This run uses the IHP SG13G2 PDK with a modified .lib file. The gates' delay, capacitance and power values were changed, so the results differ from those of the original IHP SG13G2. The other PDK files (.lef, .gds, wire RC) are unchanged.

### config.mk
export PLATFORM = ihp-sg13g2
export DESIGN_NAME = serial_subtractor_flat
export DESIGN_NICKNAME = d
export VERILOG_FILES = /design/src/rtl/serial_subtractor_pkg.sv /design/src/rtl/serial_subtractor_if.sv /design/src/rtl/serial_subtractor_one_bit_subtractor.sv /design/src/rtl/serial_subtractor.sv /design/src/flat_wrapper.sv
export SDC_FILE = /design/constraint.sdc
export NUM_CORES = 1
export LEC_CHECK = 0
export ABC_AREA = 0
export CORE_ASPECT_RATIO = 0.7
export CORE_UTILIZATION = 40
export DETAILED_ROUTE_END_ITERATION = 16
export DONT_BUFFER_PORTS = 1
export LIB_FILES = /design/modified/sg13g2_stdcell_typ_1p20V_25C.lib
export PLACE_DENSITY_LB_ADDON = 0.2
export SYNTH_ARGS = -nofsm -noshare
export SYNTH_HDL_FRONTEND = slang
export SYNTH_SLANG_ARGS = --single-unit
### constraint.sdc
create_clock -name clk -period 2.19 [get_ports clk]
set_clock_uncertainty 0.2 [all_clocks]
set_input_delay 0.438 -clock clk [delete_from_list [all_inputs] [get_ports clk]]
set_output_delay 0.438 -clock clk [all_outputs]
set_load 0.02 [all_outputs]
### src/rtl/serial_subtractor_pkg.sv
// Shared definitions for the bit-serial subtractor: FSM encoding, default width, counter sizing.
// Optional signed-overflow output is enabled with the SERIAL_SUB_OVF_EN macro.
package serial_subtractor_pkg;

    localparam int DEFAULT_WIDTH = 8;

    typedef enum logic [1:0] {
        IDLE = 2'd0,
        RUN  = 2'd1,
        DONE = 2'd2
    } state_t;

    // Bits needed to count 0..w without wrapping.
    function automatic int cnt_width(input int w);
        return $clog2(w + 1);
    endfunction

    localparam int CNT_W = cnt_width(DEFAULT_WIDTH);

endpackage

### src/rtl/serial_subtractor_if.sv
// Operand/result handshake bundle for serial_subtractor.
// With SERIAL_SUB_OVF_EN defined the bundle also carries the ovf flag.
interface serial_subtractor_if #(
    parameter int WIDTH = serial_subtractor_pkg::DEFAULT_WIDTH
);
    logic             start_valid;
    logic             start_ready;
    logic [WIDTH-1:0] a;
    logic [WIDTH-1:0] b;
    logic             busy;
    logic             done_valid;
    logic             done_ready;
    logic [WIDTH-1:0] diff;
    logic             borrow_out;
`ifdef SERIAL_SUB_OVF_EN
    logic             ovf;

    modport master (
        output start_valid, a, b, done_ready,
        input  start_ready, busy, done_valid, diff, borrow_out, ovf
    );
    modport slave (
        input  start_valid, a, b, done_ready,
        output start_ready, busy, done_valid, diff, borrow_out, ovf
    );
`else
    modport master (
        output start_valid, a, b, done_ready,
        input  start_ready, busy, done_valid, diff, borrow_out
    );
    modport slave (
        input  start_valid, a, b, done_ready,
        output start_ready, busy, done_valid, diff, borrow_out
    );
`endif
endinterface

### src/rtl/serial_subtractor_one_bit_subtractor.sv
// One-bit full subtractor cell: diff = a - b - b_in, with borrow-out.
module one_bit_subtractor (
    input  logic a,
    input  logic b,
    input  logic b_in,
    output logic diff,
    output logic b_out
);
    assign diff  = a ^ b ^ b_in;
    assign b_out = (~a & b) | (~a & b_in) | (b & b_in);
endmodule

### src/rtl/serial_subtractor.sv
// Bit-serial unsigned subtractor, LSB first, one bit per clock, valid/ready on both sides.
// Define SERIAL_SUB_OVF_EN to add the registered signed-overflow flag.
module serial_subtractor
    import serial_subtractor_pkg::*;
#(
    parameter int WIDTH = DEFAULT_WIDTH
) (
    input  logic                clk,
    input  logic                rst_n,
    serial_subtractor_if.slave  bus
);
    localparam int CNT_WL = cnt_width(WIDTH);

    state_t              r_state;
    state_t              w_state_next;
    logic [WIDTH-1:0]    r_a_sh;
    logic [WIDTH-1:0]    r_b_sh;
    logic [WIDTH-1:0]    r_diff;
    logic                r_bin;
    logic                r_borrow;
    logic [CNT_WL-1:0]   r_cnt;

    logic                w_start_ready;
    logic                w_busy;
    logic                w_done_valid;
    logic                w_last;
    logic                w_d;
    logic                w_bout;

    one_bit_subtractor u_cell (
        .a     (r_a_sh[0]),
        .b     (r_b_sh[0]),
        .b_in  (r_bin),
        .diff  (w_d),
        .b_out (w_bout)
    );

    assign w_last = (r_cnt == CNT_WL'(WIDTH - 1));

    always_comb begin
        w_state_next  = r_state;
        w_start_ready = 1'b0;
        w_busy        = 1'b0;
        w_done_valid  = 1'b0;
        case (r_state)
            IDLE: begin
                w_start_ready = 1'b1;
                if (bus.start_valid) w_state_next = RUN;
            end
            RUN: begin
                w_busy = 1'b1;
                if (w_last) w_state_next = DONE;
            end
            DONE: begin
                w_busy       = 1'b1;
                w_done_valid = 1'b1;
                if (bus.done_ready) w_state_next = IDLE;
            end
            default: w_state_next = IDLE;
        endcase
    end

`ifdef SERIAL_SUB_OVF_EN
    logic r_a_msb;
    logic r_b_msb;
    logic r_ovf;

    always_ff @(posedge clk) begin
        if (!rst_n) begin
            r_a_msb <= 1'b0;
            r_b_msb <= 1'b0;
            r_ovf   <= 1'b0;
        end else if (r_state == IDLE && bus.start_valid) begin
            r_a_msb <= bus.a[WIDTH-1];
            r_b_msb <= bus.b[WIDTH-1];
        end else if (r_state == RUN && w_last) begin
            // The final cell output is the result MSB.
            r_ovf <= (r_a_msb != r_b_msb) && (w_d != r_a_msb);
        end
    end

    assign bus.ovf = r_ovf;
`endif

    // r_a_sh doubles as the result register: each consumed minuend bit
    // frees the MSB slot that the new difference bit shifts into.
    always_ff @(posedge clk) begin
        if (!rst_n) begin
            r_state  <= IDLE;
            r_a_sh   <= '0;
            r_b_sh   <= '0;
            r_diff   <= '0;
            r_bin    <= 1'b0;
            r_borrow <= 1'b0;
            r_cnt    <= '0;
        end else begin
            r_state <= w_state_next;
            if (r_state == IDLE && bus.start_valid) begin
                r_a_sh <= bus.a;
                r_b_sh <= bus.b;
                r_bin  <= 1'b0;
                r_cnt  <= '0;
            end else if (r_state == RUN) begin
                r_a_sh <= {w_d, r_a_sh[WIDTH-1:1]};
                r_b_sh <= {1'b0, r_b_sh[WIDTH-1:1]};
                r_bin  <= w_bout;
                r_cnt  <= r_cnt + CNT_WL'(1);
                if (w_last) begin
                    r_diff   <= {w_d, r_a_sh[WIDTH-1:1]};
                    r_borrow <= w_bout;
                end
            end
        end
    end

    assign bus.start_ready = w_start_ready;
    assign bus.busy        = w_busy;
    assign bus.done_valid  = w_done_valid;
    assign bus.diff        = r_diff;
    assign bus.borrow_out  = r_borrow;

endmodule

### src/flat_wrapper.sv
// flat-port wrapper written by rule: the top's interface ports become plain ports
module serial_subtractor_flat import serial_subtractor_pkg::*;
#(
    parameter int WIDTH = DEFAULT_WIDTH
)
  (clk, rst_n, bus_start_valid, bus_a, bus_b, bus_done_ready, bus_start_ready, bus_busy, bus_done_valid, bus_diff, bus_borrow_out);
  serial_subtractor_if #(.WIDTH(WIDTH)) bus_i ();
  input  logic clk;
  input  logic rst_n;
  input wire logic [$bits(bus_i.start_valid)-1:0] bus_start_valid;
  input wire logic [$bits(bus_i.a)-1:0] bus_a;
  input wire logic [$bits(bus_i.b)-1:0] bus_b;
  input wire logic [$bits(bus_i.done_ready)-1:0] bus_done_ready;
  output wire logic [$bits(bus_i.start_ready)-1:0] bus_start_ready;
  output wire logic [$bits(bus_i.busy)-1:0] bus_busy;
  output wire logic [$bits(bus_i.done_valid)-1:0] bus_done_valid;
  output wire logic [$bits(bus_i.diff)-1:0] bus_diff;
  output wire logic [$bits(bus_i.borrow_out)-1:0] bus_borrow_out;
  assign bus_i.start_valid = bus_start_valid;
  assign bus_i.a = bus_a;
  assign bus_i.b = bus_b;
  assign bus_i.done_ready = bus_done_ready;
  assign bus_start_ready = bus_i.start_ready;
  assign bus_busy = bus_i.busy;
  assign bus_done_valid = bus_i.done_valid;
  assign bus_diff = bus_i.diff;
  assign bus_borrow_out = bus_i.borrow_out;
  serial_subtractor #(.WIDTH(WIDTH)) u_core (.clk(clk), .rst_n(rst_n), .bus(bus_i));
endmodule
### ihp-sg13g2_excerpts/config.mk
# Some lines of ihp-sg13g2/config.mk
# A value set with ?= is a default, which the design's own settings replace.
export DONT_USE_CELLS += \
sg13g2_lgcp_1 \
sg13g2_sighold \
sg13g2_slgcp_1 \
sg13g2_dfrbp_2
export IO_PLACER_V ?= Metal2
export IO_PLACER_H ?= Metal3
export MIN_ROUTING_LAYER    ?= Metal2
export MAX_ROUTING_LAYER    ?= Metal5
### ihp-sg13g2_excerpts/tech.lef
# Some lines of ihp-sg13g2/lef/sg13g2_tech.lef
LAYER Metal1
  TYPE ROUTING ;
  DIRECTION HORIZONTAL ;
  PITCH 0.42 ;
  WIDTH 0.16 ;
END Metal1
LAYER Metal2
  TYPE ROUTING ;
  DIRECTION VERTICAL ;
  PITCH 0.48 ;
  WIDTH 0.20 ;
END Metal2
LAYER Metal3
  TYPE ROUTING ;
  DIRECTION HORIZONTAL ;
  PITCH 0.42 ;
  WIDTH 0.20 ;
END Metal3
LAYER Metal4
  TYPE ROUTING ;
  DIRECTION VERTICAL ;
  PITCH 0.48 ;
  WIDTH 0.20 ;
END Metal4
LAYER Metal5
  TYPE ROUTING ;
  DIRECTION HORIZONTAL ;
  PITCH 0.42 ;
  WIDTH 0.20 ;
END Metal5
# Some lines of ihp-sg13g2/lef/sg13g2_stdcell.lef
SITE CoreSite
  CLASS CORE ;
  SIZE 0.48 BY 3.78 ;
END CoreSite
### ihp-sg13g2_excerpts/setRC.tcl
# Some lines of ihp-sg13g2/setRC.tcl
# Resistance in kohm and capacitance in pF, per um of wire. Final timing uses extracted values instead.
set_layer_rc -layer Metal2 -resistance 2.53519E-03 -capacitance 1.69121E-04
set_layer_rc -layer Metal3 -resistance 1.54329E-03 -capacitance 1.82832E-04
set_layer_rc -layer Metal4 -resistance 6.31424E-04 -capacitance 1.66454E-04
set_layer_rc -layer Metal5 -resistance 6.84051E-04 -capacitance 8.57431E-05
set_wire_rc -signal -resistance 2.07259E-03 -capacitance 1.73072E-04
set_wire_rc -clock -resistance 2.48603E-03 -capacitance 1.44812E-04
### ihp-sg13g2_excerpts/modified/cells.lib
/* modified .lib (not the original values) */
/* An excerpt, not the whole library; the values are the modified ones that the flow read. It holds,
   for a selection of cell families, the type with the most instances after synthesis of the first
   run. It also covers part of the worst setup path after layout of the first run. Some of that
   path's arcs have their delay table, with only the index points near the path's slews and loads.
   The other tables are samples, cut to their first index points. Other cells, attributes and tables
   are omitted. */
/* /design/modified/sg13g2_stdcell_typ_1p20V_25C.lib (modified) */
library (sg13g2_stdcell_typ_1p20V_25C) {
  delay_model : table_lookup;
  capacitive_load_unit (1,pf);
  leakage_power_unit : "1pW";
  time_unit : "1ns";
  voltage_unit : "1V";
  input_threshold_pct_fall : 50;
  input_threshold_pct_rise : 50;
  nom_voltage : 1.2;
  output_threshold_pct_fall : 50;
  output_threshold_pct_rise : 50;
  slew_lower_threshold_pct_fall : 20;
  slew_lower_threshold_pct_rise : 20;
  slew_upper_threshold_pct_fall : 80;
  slew_upper_threshold_pct_rise : 80;
  power_lut_template (POWER_7x7ds1) {
    variable_1 : input_transition_time;
    variable_2 : total_output_net_capacitance;
  }
  lu_table_template (TIMING_DELAY_7x7ds1) {
    variable_1 : input_net_transition;
    variable_2 : total_output_net_capacitance;
  }
  power_lut_template (passive_POWER_7x1ds1) {
    variable_1 : input_transition_time;
  }
  cell (sg13g2_a221oi_1) {
    area : 14.5152;
    cell_leakage_power : 113.656;
    pin (Y) {
      direction : "output";
      function : "!((A1*A2)+(B1*B2)+C1)";
      max_capacitance : 0.3;
      timing () {
        related_pin : "A1";
        timing_sense : negative_unate;
        timing_type : combinational;
        cell_rise (TIMING_DELAY_7x7ds1) {
          index_1 ("0.0186, 0.0966, 0.174");
          index_2 ("0.001, 0.0234");
          values ( \
            "0.158049, 0.454878", \
            "0.200003, 0.499944", \
            "0.22912, 0.533914" \
          );
        }
      }
      internal_power () {
        related_pin : "C1";
        rise_power (POWER_7x7ds1) {
          index_1 ("0.0186, 0.0966, 0.174");
          index_2 ("0.001, 0.0234, 0.039");
          values ( \
            "0.00356643, 0.00386545, 0.00386645", \
            "0.00342931, 0.00363675, 0.00366984", \
            "0.00355812, 0.00364148, 0.0036129" \
          );
        }
      }
    }
    pin (A1) {
      direction : "input";
      capacitance : 0.00338187;
    }
    pin (A2) {
      direction : "input";
      capacitance : 0.00342282;
    }
    pin (B1) {
      direction : "input";
      capacitance : 0.00333396;
    }
    pin (B2) {
      direction : "input";
      capacitance : 0.00344347;
    }
    pin (C1) {
      direction : "input";
      capacitance : 0.00325573;
    }
  }
  cell (sg13g2_and2_1) {
    area : 9.072;
    cell_leakage_power : 60.5484;
    pin (X) {
      direction : "output";
      function : "(A*B)";
      max_capacitance : 0.3;
      timing () {
        related_pin : "A";
        timing_sense : positive_unate;
        timing_type : combinational;
        cell_rise (TIMING_DELAY_7x7ds1) {
          index_1 ("0.0186, 0.0966, 0.174");
          index_2 ("0.001, 0.0234, 0.039");
          values ( \
            "0.0636456, 0.129679, 0.171634", \
            "0.0945477, 0.161515, 0.203397", \
            "0.114827, 0.182587, 0.224686" \
          );
        }
      }
    }
    pin (A) {
      direction : "input";
      capacitance : 0.00272054;
    }
    pin (B) {
      direction : "input";
      capacitance : 0.00271365;
    }
  }
  cell (sg13g2_buf_1) {
    area : 7.2576;
    cell_leakage_power : 46.3331;
    pin (X) {
      direction : "output";
      function : "A";
      max_capacitance : 0.3;
      timing () {
        related_pin : "A";
        timing_sense : positive_unate;
        timing_type : combinational;
        cell_rise (TIMING_DELAY_7x7ds1) {
          index_1 ("0.0966, 0.174");
          index_2 ("0.0234, 0.039");
          values ( \
            "0.174597, 0.225664", \
            "0.199811, 0.250781" \
          );
        }
        cell_fall (TIMING_DELAY_7x7ds1) {
          index_1 ("0.0186, 0.0966");
          index_2 ("0.0234, 0.039");
          values ( \
            "0.126232, 0.167046", \
            "0.166299, 0.207189" \
          );
        }
      }
    }
    pin (A) {
      direction : "input";
      capacitance : 0.00278397;
    }
  }
  cell (sg13g2_dfrbpq_1) {
    area : 48.9888;
    cell_leakage_power : 214.417;
    pin (Q) {
      direction : "output";
      function : "IQ";
      max_capacitance : 0.3;
      timing () {
        related_pin : "CLK";
        timing_sense : non_unate;
        timing_type : rising_edge;
        cell_rise (TIMING_DELAY_7x7ds1) {
          index_1 ("0.0186, 0.0966");
          index_2 ("0.001, 0.0234, 0.039");
          values ( \
            "0.143807, 0.203832, 0.243682", \
            "0.178372, 0.238926, 0.278883" \
          );
        }
      }
    }
    pin (CLK) {
      direction : "input";
      capacitance : 0.00299125;
      internal_power () {
        rise_power (passive_POWER_7x1ds1) {
          index_1 ("0.0186, 0.0966");
          values ( \
            "0.0195528, 0.0188691" \
          );
        }
      }
    }
    pin (D) {
      direction : "input";
      capacitance : 0.00153319;
    }
    pin (RESET_B) {
      direction : "input";
      capacitance : 0.00549359;
    }
    ff (IQ,IQN) {
      clear : "RESET_B'";
      clocked_on : "CLK";
      next_state : "D";
    }
  }
  cell (sg13g2_inv_1) {
    area : 5.4432;
    cell_leakage_power : 32.1316;
    pin (Y) {
      direction : "output";
      function : "!(A)";
      max_capacitance : 0.3;
      timing () {
        related_pin : "A";
        timing_sense : negative_unate;
        timing_type : combinational;
        cell_rise (TIMING_DELAY_7x7ds1) {
          index_1 ("0.0186, 0.0966");
          index_2 ("0.001, 0.0234");
          values ( \
            "0.0265285, 0.109517", \
            "0.0513851, 0.164319" \
          );
        }
      }
    }
    pin (A) {
      direction : "input";
      capacitance : 0.00252336;
    }
  }
  cell (sg13g2_nand2b_1) {
    area : 9.072;
    cell_leakage_power : 78.457;
    pin (Y) {
      direction : "output";
      function : "!(!A_N*B)";
      max_capacitance : 0.3;
      timing () {
        related_pin : "A_N";
        timing_sense : positive_unate;
        timing_type : combinational;
        cell_fall (TIMING_DELAY_7x7ds1) {
          index_1 ("0.0966, 0.174");
          index_2 ("0.001, 0.0234, 0.039");
          values ( \
            "0.0891666, 0.179998, 0.240377", \
            "0.10795, 0.19906, 0.259441" \
          );
        }
      }
    }
    pin (A_N) {
      direction : "input";
      capacitance : 0.00235429;
    }
    pin (B) {
      direction : "input";
      capacitance : 0.00317664;
    }
  }
  cell (sg13g2_nor2_1) {
    area : 7.2576;
    pin (Y) {
      direction : "output";
      function : "!(A+B)";
      max_capacitance : 0.3;
      timing () {
        related_pin : "A";
        timing_sense : negative_unate;
        timing_type : combinational;
        cell_fall (TIMING_DELAY_7x7ds1) {
          index_1 ("0.0966, 0.174");
          index_2 ("0.001, 0.0234");
          values ( \
            "0.0673821, 0.161454", \
            "0.0871319, 0.207825" \
          );
        }
      }
    }
    pin (A) {
      direction : "input";
      capacitance : 0.00364882;
    }
    pin (B) {
      direction : "input";
      capacitance : 0.00350287;
    }
  }
  cell (sg13g2_nor3_1) {
    area : 9.072;
    cell_leakage_power : 42.7878;
    pin (Y) {
      direction : "output";
      function : "!(A+B+C)";
      max_capacitance : 0.3;
    }
    pin (A) {
      direction : "input";
      capacitance : 0.00361318;
    }
    pin (B) {
      direction : "input";
      capacitance : 0.00362671;
    }
    pin (C) {
      direction : "input";
      capacitance : 0.00347851;
    }
  }
  cell (sg13g2_o21ai_1) {
    area : 9.072;
    cell_leakage_power : 75.984;
    pin (Y) {
      direction : "output";
      function : "!((A1+A2)*B1)";
      max_capacitance : 0.3;
      timing () {
        related_pin : "A1";
        timing_sense : negative_unate;
        timing_type : combinational;
        cell_rise (TIMING_DELAY_7x7ds1) {
          index_1 ("0.0186, 0.0966, 0.174");
          index_2 ("0.001, 0.0234, 0.039");
          values ( \
            "0.10962, 0.366748, 0.542814", \
            "0.156371, 0.419892, 0.596422", \
            "0.18677, 0.465375, 0.64255" \
          );
        }
      }
      internal_power () {
        related_pin : "B1";
        rise_power (POWER_7x7ds1) {
          index_1 ("0.0186, 0.0966, 0.174");
          index_2 ("0.001, 0.0234");
          values ( \
            "0.00177792, 0.00231708", \
            "0.00161691, 0.00206929", \
            "0.00177258, 0.00191743" \
          );
        }
      }
    }
    pin (A1) {
      direction : "input";
      capacitance : 0.00354013;
    }
    pin (A2) {
      direction : "input";
      capacitance : 0.00350763;
    }
    pin (B1) {
      direction : "input";
      capacitance : 0.00337011;
    }
  }
  cell (sg13g2_or3_1) {
    area : 12.7008;
    cell_leakage_power : 103.635;
    pin (X) {
      direction : "output";
      function : "(A+B+C)";
      max_capacitance : 0.3;
      timing () {
        related_pin : "A";
        timing_sense : positive_unate;
        timing_type : combinational;
        cell_rise (TIMING_DELAY_7x7ds1) {
          index_1 ("0.0186, 0.0966");
          index_2 ("0.001, 0.0234");
          values ( \
            "0.0916701, 0.18772", \
            "0.149728, 0.246337" \
          );
        }
      }
    }
    pin (A) {
      direction : "input";
      capacitance : 0.00316496;
    }
    pin (B) {
      direction : "input";
      capacitance : 0.00308371;
    }
    pin (C) {
      direction : "input";
      capacitance : 0.00293176;
    }
  }
  cell (sg13g2_tiehi) {
    area : 7.2576;
    cell_leakage_power : 48.7755;
    pin (L_HI) {
      direction : "output";
      function : "1";
    }
  }
  cell (sg13g2_xnor2_1) {
    area : 14.5152;
    cell_leakage_power : 132.442;
    pin (Y) {
      direction : "output";
      function : "!(A^B)";
      max_capacitance : 0.3;
      timing () {
        related_pin : "A";
        timing_sense : non_unate;
        timing_type : combinational;
        cell_rise (TIMING_DELAY_7x7ds1) {
          index_1 ("0.0186, 0.0966, 0.174");
          index_2 ("0.001, 0.0234, 0.039");
          values ( \
            "0.0495005, 0.169638, 0.251476", \
            "0.0745634, 0.198911, 0.28108", \
            "0.090133, 0.224194, 0.307073" \
          );
        }
      }
    }
    pin (A) {
      direction : "input";
      capacitance : 0.00494718;
    }
    pin (B) {
      direction : "input";
      capacitance : 0.00447771;
    }
  }
}
(results with the modified .lib)
* Word level (Yosys, flattened, before mapping)
Cells that the tools add are included.
** Storage, ports and cells
- Flip-flop bits (word level) :: 32
- Output and inout port bits :: 12
- Logic and storage cells :: 42
- Input port bits :: 20
** Cells by class
- Bitwise logic cells :: 10
- Equality and inequality tests :: 6
- Add/sub/neg operators :: 1
- Reductions and logical operators :: 7
- Multiplexer cells :: 11
** Operator list (count)
- $mux W8 :: 4
- $mux W2 :: 3
- $pmux W2 S3 :: 1
- $reduce_and A3 Y1 :: 2
- $add A4 B1 Y4 const B :: 1
- $eq A4 B3 Y1 const B :: 1
- $ne A2 B2 Y1 const B :: 2
- $reduce_or A2 Y1 :: 2
- $and A1 B1 Y1 :: 3
- $mux W1 :: 3
- $not A1 Y1 :: 3
- $eq A2 B1 Y1 const B :: 1
- $eq A2 B2 Y1 const B :: 1
- $logic_not A2 Y1 :: 1
- $ne A2 B1 Y1 const B :: 1
- $or A1 B1 Y1 :: 2
- $reduce_bool A2 Y1 :: 1
- $xor A1 B1 Y1 :: 2
- $logic_and A1 B1 Y1 :: 1

* Depth between registers and ports, before layout
Gate-level depths: netlist of the first run.
- Word-level depth :: 4
- Mapped depth :: 6

* Hierarchy
A second synthesis of the first run with hierarchy kept.
** Unflattened totals
- Cells, all modules :: 200
- Area, all modules :: 3305.8 um2
** By module, submodules not included
- serial_subtractor :: instances 1, seq. area each 1567.6 um2, area each 3245.9 um2, cells an instance 195
- one_bit_subtractor :: instances 1, seq. area each 0.0 um2, area each 59.9 um2, cells an instance 5

* Least setup slack after synthesis of the first run
No wires, ideal clock.
- Path kind :: input to register
- Start :: in bus_start_valid
- End :: reg u_core.r_b_sh[2]
- Path buffers :: 2
- Path slack :: 606 ps
- Data arrival time :: 1241 ps
- Stages on the path :: 6
- Data required time :: 1847 ps
- Path through :: buf_2 inv_2 buf_2 nor3_1 a21o_1 a221oi_1
** Between the ends
- Cells in the longest elaborated chain, start to end :: 2
** Ends and longest elaborated chain
- from (decl) :: line flat_wrapper.sv:10 : input wire logic [$bits(bus_i.start_valid)-1:0] bus_start_valid;
- $logic_and A1 B1 Y1 (*) :: line serial_subtractor.sv:98 : if (r_state == IDLE && bus.start_valid) begin
- $mux W8 / $reduce_bool A2 Y1 (equally long branches)
- to (signal assigned) :: line serial_subtractor.sv:100 : r_b_sh <= bus.b;
- to (signal assigned) :: line serial_subtractor.sv:105 : r_b_sh <= {1'b0, r_b_sh[WIDTH-1:1]};
- to (decl) :: line serial_subtractor.sv:17 : logic [WIDTH-1:0] r_b_sh;
Every way passes the cells marked *; elsewhere a longest branch is shown, timed or not.
A chain may end at the register's enable or synchronous reset.

* Worst setup path after layout of the first run
- Start :: reg u_core.r_state[0]
- End :: out bus_busy
** Between the ends
- Cells in the longest elaborated chain, start to end :: 3
** Ends and longest elaborated chain
- from (decl) :: line serial_subtractor.sv:14 : state_t r_state;
- from (signal assigned) :: line serial_subtractor.sv:97 : r_state <= w_state_next;
- $eq A2 B2 Y1 / $eq A2 B1 Y1 (equally long branches) :: line serial_subtractor.sv:45 : case (r_state)
- $reduce_or A2 Y1 (no source line) (*)
- $mux W1 (*) :: line serial_subtractor.sv:45
- to (decl) :: line flat_wrapper.sv:15 : output wire logic [$bits(bus_i.busy)-1:0] bus_busy;
Marked as above.

* The excerpt's cells in the synthesized netlist of the first run
** Cells by type
- dfrbpq_1 :: count 32, area 1567.6 um2
- o21ai_1 :: count 27, area 244.9 um2
- inv_1 :: count 16, area 87.1 um2
- nand2b_1 :: count 13, area 117.9 um2
- a221oi_1 :: count 12, area 174.2 um2
- nor3_1 :: count 8, area 72.6 um2
- buf_1 :: count 6, area 43.5 um2
- nor2_1 :: count 6, area 43.5 um2
- or3_1 :: count 5, area 63.5 um2
- xnor2_1 :: count 4, area 58.1 um2
- and2_1 :: count 1, area 9.1 um2
- tiehi :: count 1, area 7.3 um2
- other types (18) :: count 53, area 633.2 um2
- total :: count 184, area 3122.5 um2

* Worst setup path after layout of the first run, arc by arc
Extracted parasitics: loads include the wires, and delays are computed at the effective capacitance, not at the whole load.
** Launch
- Path kind :: register to output
- Launch clock arrival :: 0.2798 ns
** Arc by arc
- dfrbpq_1 :: pins CLK to Q, edge in and out rise to rise, wire delay to the input 0.0000 ns, input slew 0.0451 ns, load 0.0264 pF, arc delay 0.2233 ns
- buf_1 :: pins A to X, edge in and out rise to rise, wire delay to the input 0.0000 ns, input slew 0.1038 ns, load 0.0291 pF, arc delay 0.1955 ns
- nor2_1 :: pins A to Y, edge in and out rise to fall, wire delay to the input 0.0003 ns, input slew 0.1460 ns, load 0.0042 pF, arc delay 0.0956 ns
- buf_1 :: pins A to X, edge in and out fall to fall, wire delay to the input 0.0000 ns, input slew 0.0610 ns, load 0.0384 pF, arc delay 0.1868 ns
- nand2b_1 :: pins A_N to Y, edge in and out fall to fall, wire delay to the input 0.0005 ns, input slew 0.1452 ns, load 0.0261 pF, arc delay 0.2020 ns
** End of the path
- Data arrival time :: 1.1843 ns
- Data required time :: 1.5520 ns
- Path slack :: 0.3677 ns

(results with the modified .lib)
==> results.yml, run 1 <==
logic_synthesis:
  netlist.area_leader.share_pct: 50.2
  synth_seq_cells: 32
  synthCells: 184
  netlist_area_um2: 3120
  ys_types: 30
  seq_area_frac_synth_pct: 50.2
  yosys-top-cells-area: "dfrbpq_1, o21ai_1, a221oi_1"
  avgSynthCellArea_um2: 17.0
  yosysWarnings: 1
  synth_top_area_cell: "dfrbpq_1"
clock_tree:
  cts_max_path_buffers: 2
  cts.sinks: 32
  cts_tree: "built"
  clockRootBuffer: "buf_4"
  postCtsSetupBuffers: 0
  h-tree-depth: 3
  clk_latency_ns: 0.28
  cts-resized-gates: 0
  cts_buffers: 9
  cts_hold_buf: 0
  path_clk_slew_ns: 0.05
setup_path:
  required_ns: 1.55
  cp-start-kind: "register"
  crit_type: "register to primary output"
  crit_top_cell: "buf_1"
  cp_max_fo: 6
  crit_family: "buffers and inverters"
  max_stage_delay_ns: 0.22
  worst_path_max_delay_cell: "dfrbpq_1"
  cp-end-kind: "primary output"
  path_cells: "buf_1, nor2_1, buf_1, nand2b_1"
  crit_arrival_ns: 1.18
  cp.buffers_inverters: 2
global_route:
  grt_util_all_layers_pct: 5.58
  top_usage_layer: "Metal2"
  grt_remaining_overflow: 0
  grt_max_degree: 16
  grt_use_metal4_pct: 0
  antenna_found_initial: 0
  grt_pass1_vias: 1407
  grt.metal2_usage_pct: 13.5
  grt.metal3_usage_pct: 9.30
  grt_pass1_wl_um: 9070
final_layout:
  layout.cells.non_filler: 231
  post_route_cells_drive_above_1_share_pct: 14.7
  syn_to_final_growth_pct: 11.9
  diodes: 0
  final_design_area_no_fill_um2: 3490
  fin_nets: 253
  nFillCells: 477
route:
  wl_per_cell_um: 24.9
  num_vias: 1384
  first_pass_iters: 4
  drtIter0Drc: 64
  ant_nets: 0
  drc: 0
  vias_per_cell: 5.99
  wirelength_um: 5750
die:
  initial_core_util_pct: 41.4
  nWellTaps: 0
  die_area_um2: 15300
  fp.dieW_um: 141
  core-area_um2: 7550
  std_cell_rows: 19
  die_h_um: 109
  ios: 32
placement:
  portBuffers: 0
  dp_cells: 222
  place_area_um2: 3360
  gp_congestion: 0.467
  dpl.hpwl_um: 4520
  post-place-ws_ns: 0.563
timing:
  rsz0062_at_grt: "no"
  finalCriticalPeriod_ns: 1.82
  finalSetupTns_ns: 0
  tightestPinTransition_ns: 0.497
  drv_fanout: 0
  worst_slack_ns: 0.368
  holdWs_ns: 0.0387
  clock.fmax_ghz: 0.549
  min_period_over_period_pct: 83.2
  slew_headroom_pct: 80.2
  final_max_slew_viol_count: 0
  timing.final.hold_violations: 0
  setup_viol: 0
outcome:
  outcome: "finished, final reports clean"
pwr:
  vdd_drop_max_mv: 5.37
  p_comb_share_pct: 4.6
  seq_power_share_pct: 77.6
  internal_power_mw: 1.68
  swShare_pct: 11.1
  leakagePower_nw: 208
  clockPowerShare_pct: 17.7
  p_per_area_nw_per_um2: 542
  switching_power_uw: 209
worst_hold_path:
  hp-class: "primary input to register"
job:
  drv_cap: 0
## registers in the layout, summed over array words and instances, names as in the netlist
register               cells
u_core.bus.borrow_out      1
u_core.r_a_sh              8
u_core.r_bin               1
u_core.bus.diff            8
u_core.r_b_sh              8
u_core.r_cnt               4
u_core.r_state             2
## cells in the mapped netlist
cell      count
nand3_1       1
dfrbpq_1     32
xnor2_1       4
a21o_1        7
nor2b_1       2
buf_1         6
buf_2         2
nor4_2        1
o21ai_1      27
nor2b_2       1
a21oi_2      10
nor4_1        1
xor2_1        1
inv_1        16
nand2b_1     13
nor2_2        1
buf_8         2
nor3_1        8
a21oi_1       6
nor2_1        6
nand4_1       1
and2_1        1
inv_2         1
or3_1         5
nand2_1       4
nand2b_2      1
tiehi         1
a22oi_1       2
a221oi_1     12
nand2_2       9
## cell families after synthesis
group	after synthesis	synth area share, %
flip-flops	32	50.2
AND/OR/NAND/NOR	55	17.4
AO/OA/AOI/OAI	64	23.4
XOR/XNOR	5	2.32
other	1	0.232
buffers and inverters	27	6.51
## final timing paths
| path | start | end | slack (ns) | cells after the start |
|---|---|---|---|---|
| hold reg to reg | u_core.r_a_sh[4] | u_core.bus.diff[3] | 0.10 | 2 |
| setup reg to reg | u_core.r_state[1] | u_core.bus.diff[2] | 0.57 | 5 |
| hold / removal | rst_n | u_core.r_b_sh[7] | 0.04 | 1 |
| setup / recovery | u_core.r_state[0] | bus_busy | 0.37 | 4 |
## through the flow
step / util [%] / total power [mW]
3_3_place_gp: 44.6 / 1.57
2_1_floorplan: - / 1.56
6_report: 46.3 / 1.89
4_1_cts: 46.3 / 1.91
5_1_grt: 46.3 / 1.94
3_5_place_dp: 44.6 / 1.57
## final cells by class
class / count / area [um^2] / area share [%]
Inverter: 17 / 94.3 / 2.70
Multi-Input combinational cell: 124 / 1340 / 38.5
Tie cell: 32 / 232 / 6.65
Timing Repair Buffer: 17 / 125 / 3.58
Sequential cell: 32 / 1570 / 44.9
Clock buffer: 9 / 131 / 3.74
## power groups by stage
stage / sequential (mW) / clock, mW / combinational, mW
final: 1.47 / 0.336 / 0.0876
after global routing: 1.47 / 0.373 / 0.0994
after CTS: 1.47 / 0.350 / 0.0864
after detailed placement: 1.49 / 0 / 0.0861
after global placement: 1.49 / 0 / 0.0841
after floorplan: 1.48 / 0 / 0.0763
## layout by cell type (no fill, tap or decap), types with 7 or more instances in the layout
master,n
dfrbpq_1,32
tiehi,32
o21ai_1,27
inv_1,16
buf_1,16
nand2b_1,13
a221oi_1,12
a21oi_2,10
nand2_2,9
buf_4,9
nor3_1,8
a21o_1,7
## per-layer routing
metal | routed length, um | up-vias
Metal1 | - | 736
Metal2 | 3120 | 632
Metal3 | 2540 | 16
Metal4 | 85 | 0
Metal5 | 0 | -
(Power assumes the default switching activity.)
==> run 2, diff against run 1 <==
--- a/config.mk
+++ b/config.mk
@@ -5,7 +5,7 @@
 export SDC_FILE = /design/constraint.sdc
 export NUM_CORES = 1
 export LEC_CHECK = 0
-export ABC_AREA = 0
+export ABC_AREA = 1
 export CORE_ASPECT_RATIO = 0.7
 export CORE_UTILIZATION = 40
 export DETAILED_ROUTE_END_ITERATION = 16
==> constraint.sdc (replaced) <==
create_clock -name clk -period 1.6 [get_ports clk]
set_clock_uncertainty 0.2 [all_clocks]
set_input_delay 0.32 -clock clk [delete_from_list [all_inputs] [get_ports clk]]
set_output_delay 0.32 -clock clk [all_outputs]
set_load 0.02 [all_outputs]
(results with the modified .lib)
==> run 2 against run 1 <==
Clock-buffer cell count stayed put. Register-to-register slack worse by 0.48 ns. Setup slack worse by 0.28 ns. Highest routed layer unchanged. Synthesized cell count is 23% higher. Non-clock buffer count is 1 higher. Sequential share of layout area is 1.0 points lower. Area after synthesis is 0.29% lower. Critical path type is now primary input to register. Total power is 41% higher. Sequential cell count stayed put. Cell count is 20% higher. Die area is 0.21% lower.
==> results.yml, run 2 <==
pwr:
  power_mw: 2.67
  p_per_area_nw_per_um2: 745
  swShare_pct: 11.8
  seq_power_share_pct: 75.8
  p_comb_share_pct: 7.0
  switching_power_uw: 315
  internal_power_mw: 2.35
  vdd_drop_max_mv: 7.02
  leakagePower_nw: 203
  clockPowerShare_pct: 17.2
clock_tree:
  cts_tree: "built"
  cts_max_path_buffers: 2
  cts.sinks: 32
  clockRootBuffer: "buf_4"
  path_clk_slew_ns: 0.04
  cts_buffers: 9
  clk_latency_ns: 0.27
  h-tree-depth: 3
placement:
  portBuffers: 0
  dpl.hpwl_um: 3810
  gp_congestion: 0.467
logic_synthesis:
  avgSynthCellArea_um2: 13.7
  ys_types: 21
  yosys-top-cells-area: "dfrbpq_1, nand2_1, nand3_1"
  netlist_area_um2: 3110
  synthTopCellsByCount: "nand2_1, inv_1, dfrbpq_1"
  yosysMostFrequentCell: "nand2_1"
  synth_top_area_cell: "dfrbpq_1"
  synthCells: 227
  yosysWarnings: 1
  seq_area_frac_synth_pct: 50.3
  synth_ff_type: "dfrbpq_1"
  synth_seq_cells: 32
  netlist.area_leader.share_pct: 50.3
route:
  wirelength_um: 5100
  num_vias: 1325
  ant_nets: 0
  drc: 0
  wl_metal2_um: 2600
  vias_per_cell: 4.78
  wl_per_cell_um: 18.4
  metal4_length_um: 63
  routed-wl-metal3_um: 2440
  drtIter0Drc: 40
  first_pass_iters: 4
global_route:
  grt_remaining_overflow: 0
  grt_max_degree: 27
  antenna_found_initial: 0
  grt_pass1_wl_um: 8490
  grt_util_all_layers_pct: 5.08
  grt_pass1_vias: 1423
final_layout:
  post_route_cells_drive_above_1_share_pct: 7.94
  mostFrequentLayoutCells: "nand2_1, inv_1, dfrbpq_1, tiehi, nand3_1"
  fin_nets: 299
  final_common_cell: "nand2_1"
  syn_to_final_growth_pct: 14.9
  diodes: 0
setup_path:
  worstReg2RegStart: "u_core.r_state[1]"
  worst_path_max_delay_cell: "dlygate4sd3_1"
  max_stage_delay_ns: 0.42
  worstReg2RegEnd: "u_core.r_a_sh[0]"
  required_ns: 1.57
  crit_family: "buffers and inverters"
  cp_max_fo: 8
  cp-start-kind: "primary input"
  cp-end-kind: "register"
  r2r_setup_slack_ns: 0.09
  cp.buffers_inverters: 5
  crit_type: "primary input to register"
  crit_arrival_ns: 1.48
  r2r_cells: 9
  path_cells: "dlygate4sd3_1, buf_1, buf_4, buf_2, nand3_1, inv_1"
die:
  die_h_um: 109
  die_area_um2: 15300
  nWellTaps: 0
  std_cell_rows: 19
  initial_core_util_pct: 41.2
  ios: 32
  fp.dieW_um: 140
  core-area_um2: 7550
worst_hold_path:
  min_from: "bus_a[1]"
  hp-class: "primary input to register"
  whs_path_depth: 4
  worstHoldEndpoint: "u_core.r_a_sh[1]"
outcome:
  outcome: "finished, final reports clean"
timing:
  tightestPinTransition_ns: 0.372
  drv_fanout: 0
  finalCriticalPeriod_ns: 1.51
  timing.final.hold_violations: 0
  slew_headroom_pct: 85.2
  final_max_slew_viol_count: 0
  min_period_over_period_pct: 94.5
  finalSetupTns_ns: 0
  clock.fmax_ghz: 0.661
  setup_viol: 0
job:
  drv_cap: 0
[run 2: cell count changes after synthesis, sizes merged, moves of 12 or more]
cell	before	now
a21oi	16	1
a221oi	12	0
inv	17	41
nand2	13	86
nand3	1	27
o21ai	27	1
[run 2: metrics by stage]
stage                     worst slack (ns)  util (%)  area (um^2)  std cells  hold WS, ns
after floorplan                      0.393         -         3340        258        0.106
after global placement               0.213      44.1         3330        259        0.119
after detailed placement             0.190      44.1         3330        259        0.136
after CTS                           0.0497      46.6         3520        272       0.0120
after global routing              -0.00760      47.4         3580        277       0.0209
final                               0.0879      47.4         3580        277       0.0322
[run 2: how the worst max path moves through the flow]
stage | from | endpoint | slack, ns | cells past startpoint
floorplan | bus_start_valid | u_core.r_b_sh[0] | 0.39 | 8
global placement | bus_start_valid | u_core.r_b_sh[2] | 0.21 | 8
detailed placement | bus_start_valid | u_core.r_b_sh[5] | 0.19 | 8
CTS | u_core.r_state[1] | u_core.r_a_sh[0] | 0.05 | 9
global route | u_core.r_state[1] | u_core.r_a_sh[0] | -0.008 | 10
finish | rst_n | u_core.bus.diff[2] | 0.09 | 6
[run 2: metal layers]
metal | GRT usage, % | vias up | share of wire [%]
Metal1 | - | 781 | -
Metal2 | 11.1 | 530 | 51
Metal3 | 9.36 | 14 | 48
Metal4 | 0 | 0 | 1.2
Metal5 | 0 | - | 0
[run 2: power by group through the flow]
stage	clock network, mW	logic, mW	registers [mW]
finish	0.459	0.187	2.02
global route	0.513	0.214	2.02
CTS	0.478	0.178	2.02
detailed placement	0	0.161	2.05
global placement	0	0.159	2.05
floorplan	0	0.140	2.04
[run 2: cell type report]
type	count	area, um^2
Inverter	41	254
Sequential cell	32	1570
Clock buffer	9	131
Multi-Input combinational cell	145	1200
Fill cell	472	3970
Tie cell	32	232
Timing Repair Buffer	18	189
[run 2: repair_timing]
item,CTS,global route
endpoints found under the hold margin,28,0
gates resized for setup,0,4
setup buffers,0,1
hold buffers,4,0
endpoints found under the setup margin,0,9
[run 2: cell families after synthesis]
family	synth area share, %
flops	50.3
simple gates	37.2
compound gates	0.583
other cells	0.233
xor+xnor	0.932
buf+inv	10.7
[run 2: worst min-delay path, stage by stage]
cell     delay [ns]
nand2_1        0.03
nand3_1        0.07
nand2_1        0.04
inv_1          0.03
==> run 3, diff against run 2 <==
--- a/config.mk
+++ b/config.mk
@@ -12,6 +12,7 @@
 export DONT_BUFFER_PORTS = 1
 export LIB_FILES = /design/modified/sg13g2_stdcell_typ_1p20V_25C.lib
 export PLACE_DENSITY_LB_ADDON = 0.2
+export RECOVER_POWER = 100
 export SYNTH_ARGS = -nofsm -noshare
 export SYNTH_HDL_FRONTEND = slang
 export SYNTH_SLANG_ARGS = --single-unit
(results with the modified .lib)
==> run 3 against run 2 <==
Sequential cell count unchanged. Sequential share of layout area about the same. Clock power about the same. Cell count unchanged. Critical path type unchanged. Die area unchanged. Wire length about the same. Hold slack better by 0.00084 ns. Sequential power about the same. Combinational power about the same. Design area about the same. Clock-buffer cell count unchanged.
==> results.yml, run 3 (synthesis results as in run 2) <==
final_layout:
  seq_area_um2: 1570
  final_common_cell: "nand2_1"
  finish.utilization_pct: 47.4
  post_route_cells_drive_above_1_share_pct: 7.58
  fin_nets: 299
  mostFrequentLayoutCells: "nand2_1, inv_1, dfrbpq_1, tiehi, nand3_1"
  final_design_area_no_fill_um2: 3580
  diodes: 0
  layout.cells.non_filler: 277
  nFillCells: 473
  multi_input_area_um2: 1200
  syn_to_final_growth_pct: 14.9
timing:
  finalCriticalPeriod_ns: 1.51
  clock.fmax_ghz: 0.661
  min_period_over_period_pct: 94.6
  final_max_slew_viol_count: 0
  timing.final.hold_violations: 0
  setup_viol: 0
  slew_headroom_pct: 85.2
  tightestPinTransition_ns: 0.371
  holdWs_ns: 0.0330
  drv_fanout: 0
clock_tree:
  cts_buffers: 9
  clockRootBuffer: "buf_4"
  clk_latency_ns: 0.27
  h-tree-depth: 3
  cts.sinks: 32
  cts_tree: "built"
  path_clk_slew_ns: 0.04
  cts_max_path_buffers: 2
global_route:
  antenna_found_initial: 0
  grt_util_all_layers_pct: 5.08
  grt_pass1_wl_um: 8490
  grt_max_degree: 27
  grt_remaining_overflow: 0
  grt_pass1_vias: 1423
setup_path:
  r2r_cells: 9
  cp.buffers_inverters: 5
  worst_path_max_delay_cell: "dlygate4sd3_1"
  required_ns: 1.57
  path_cells: "dlygate4sd3_1, buf_1, buf_4, buf_2, nand3_1, inv_1"
  worstReg2RegEnd: "u_core.r_a_sh[0]"
  worstReg2RegStart: "u_core.r_state[1]"
  r2r_setup_slack_ns: 0.09
  crit_family: "buffers and inverters"
  max_stage_delay_ns: 0.42
  crit_arrival_ns: 1.48
  crit_type: "primary input to register"
  cp-end-kind: "register"
  cp-start-kind: "primary input"
  cp_max_fo: 8
worst_hold_path:
  hp-class: "primary input to register"
  whs_path_depth: 4
  worstHoldEndpoint: "u_core.r_a_sh[1]"
  min_from: "bus_a[1]"
die:
  die_h_um: 109
  core-area_um2: 7550
  die_area_um2: 15300
  nWellTaps: 0
  ios: 32
  initial_core_util_pct: 41.2
  std_cell_rows: 19
  fp.dieW_um: 140
route:
  routed-wl-metal3_um: 2440
  num_vias: 1336
  vias_per_cell: 4.82
  wl_metal2_um: 2610
  wl_per_cell_um: 18.4
  drc: 0
  ant_nets: 0
  metal4_length_um: 44
  wirelength_um: 5100
  drtIter0Drc: 52
  first_pass_iters: 4
pwr:
  vdd_drop_max_mv: 7.02
  leakagePower_nw: 203
  power_mw: 2.66
  p_per_area_nw_per_um2: 745
placement:
  gp_congestion: 0.467
  portBuffers: 0
  dpl.hpwl_um: 3810
  place_area_um2: 3330
  dp_cells: 259
job:
  drv_cap: 0
outcome:
  outcome: "finished, final reports clean"
run 3: final cells by class:
| cell class | instances | share of cell area [%] |
|---|---|---|
| multi-input cells | 145 | 33.7 |
| repair buffers | 18 | 5.23 |
| inverters | 41 | 7.10 |
| flip-flops and latches | 32 | 43.8 |
| tie cells | 32 | 6.49 |
| clock buffers | 9 | 3.65 |
run 3: worst max-delay path by stage:
stage / cells after the start / to / start
floorplan: 8 / u_core.r_b_sh[0] / bus_start_valid
global placement: 8 / u_core.r_b_sh[2] / bus_start_valid
detailed placement: 8 / u_core.r_b_sh[5] / bus_start_valid
CTS: 9 / u_core.r_a_sh[0] / u_core.r_state[1]
global route: 10 / u_core.r_a_sh[0] / u_core.r_state[1]
finish: 6 / u_core.bus.diff[2] / rst_n
run 3: timing repair:
item                                    CTS  global route
hold buffers                              4             0
resized for setup                         0             4
endpoints found under the setup margin    0             9
hold endpoints to repair                 28             0
setup buffers                             0             1
run 3: tightest hold or removal path: cells and delay by family:
family / cells / cell delay (ns)
buf+inv: 1 / 0.03
simple gates: 3 / 0.14
run 3: power breakdown:
group,internal [mW],switching [mW]
Combinational,0.0779,0.107
Sequential,2.00,0.0187
Clock,0.270,0.189
run 3: stage by stage:
| stage | setup WS [ns] | TNS (ns) |
|---|---|---|
| global route | -0.00637 | -0.00637 |
| detailed placement | 0.190 | 0 |
| global placement | 0.213 | 0 |
| CTS | 0.0497 | 0 |
| finish | 0.0869 | 0 |
| floorplan | 0.393 | 0 |
run 3: routing by layer:
layer | up-vias | share of wire, % | track usage [%]
Metal5 | - | 0 | 0
Metal4 | 0 | 0.86 | 0
Metal3 | 13 | 48 | 9.36
Metal2 | 541 | 51 | 11.1
Metal1 | 782 | - | -
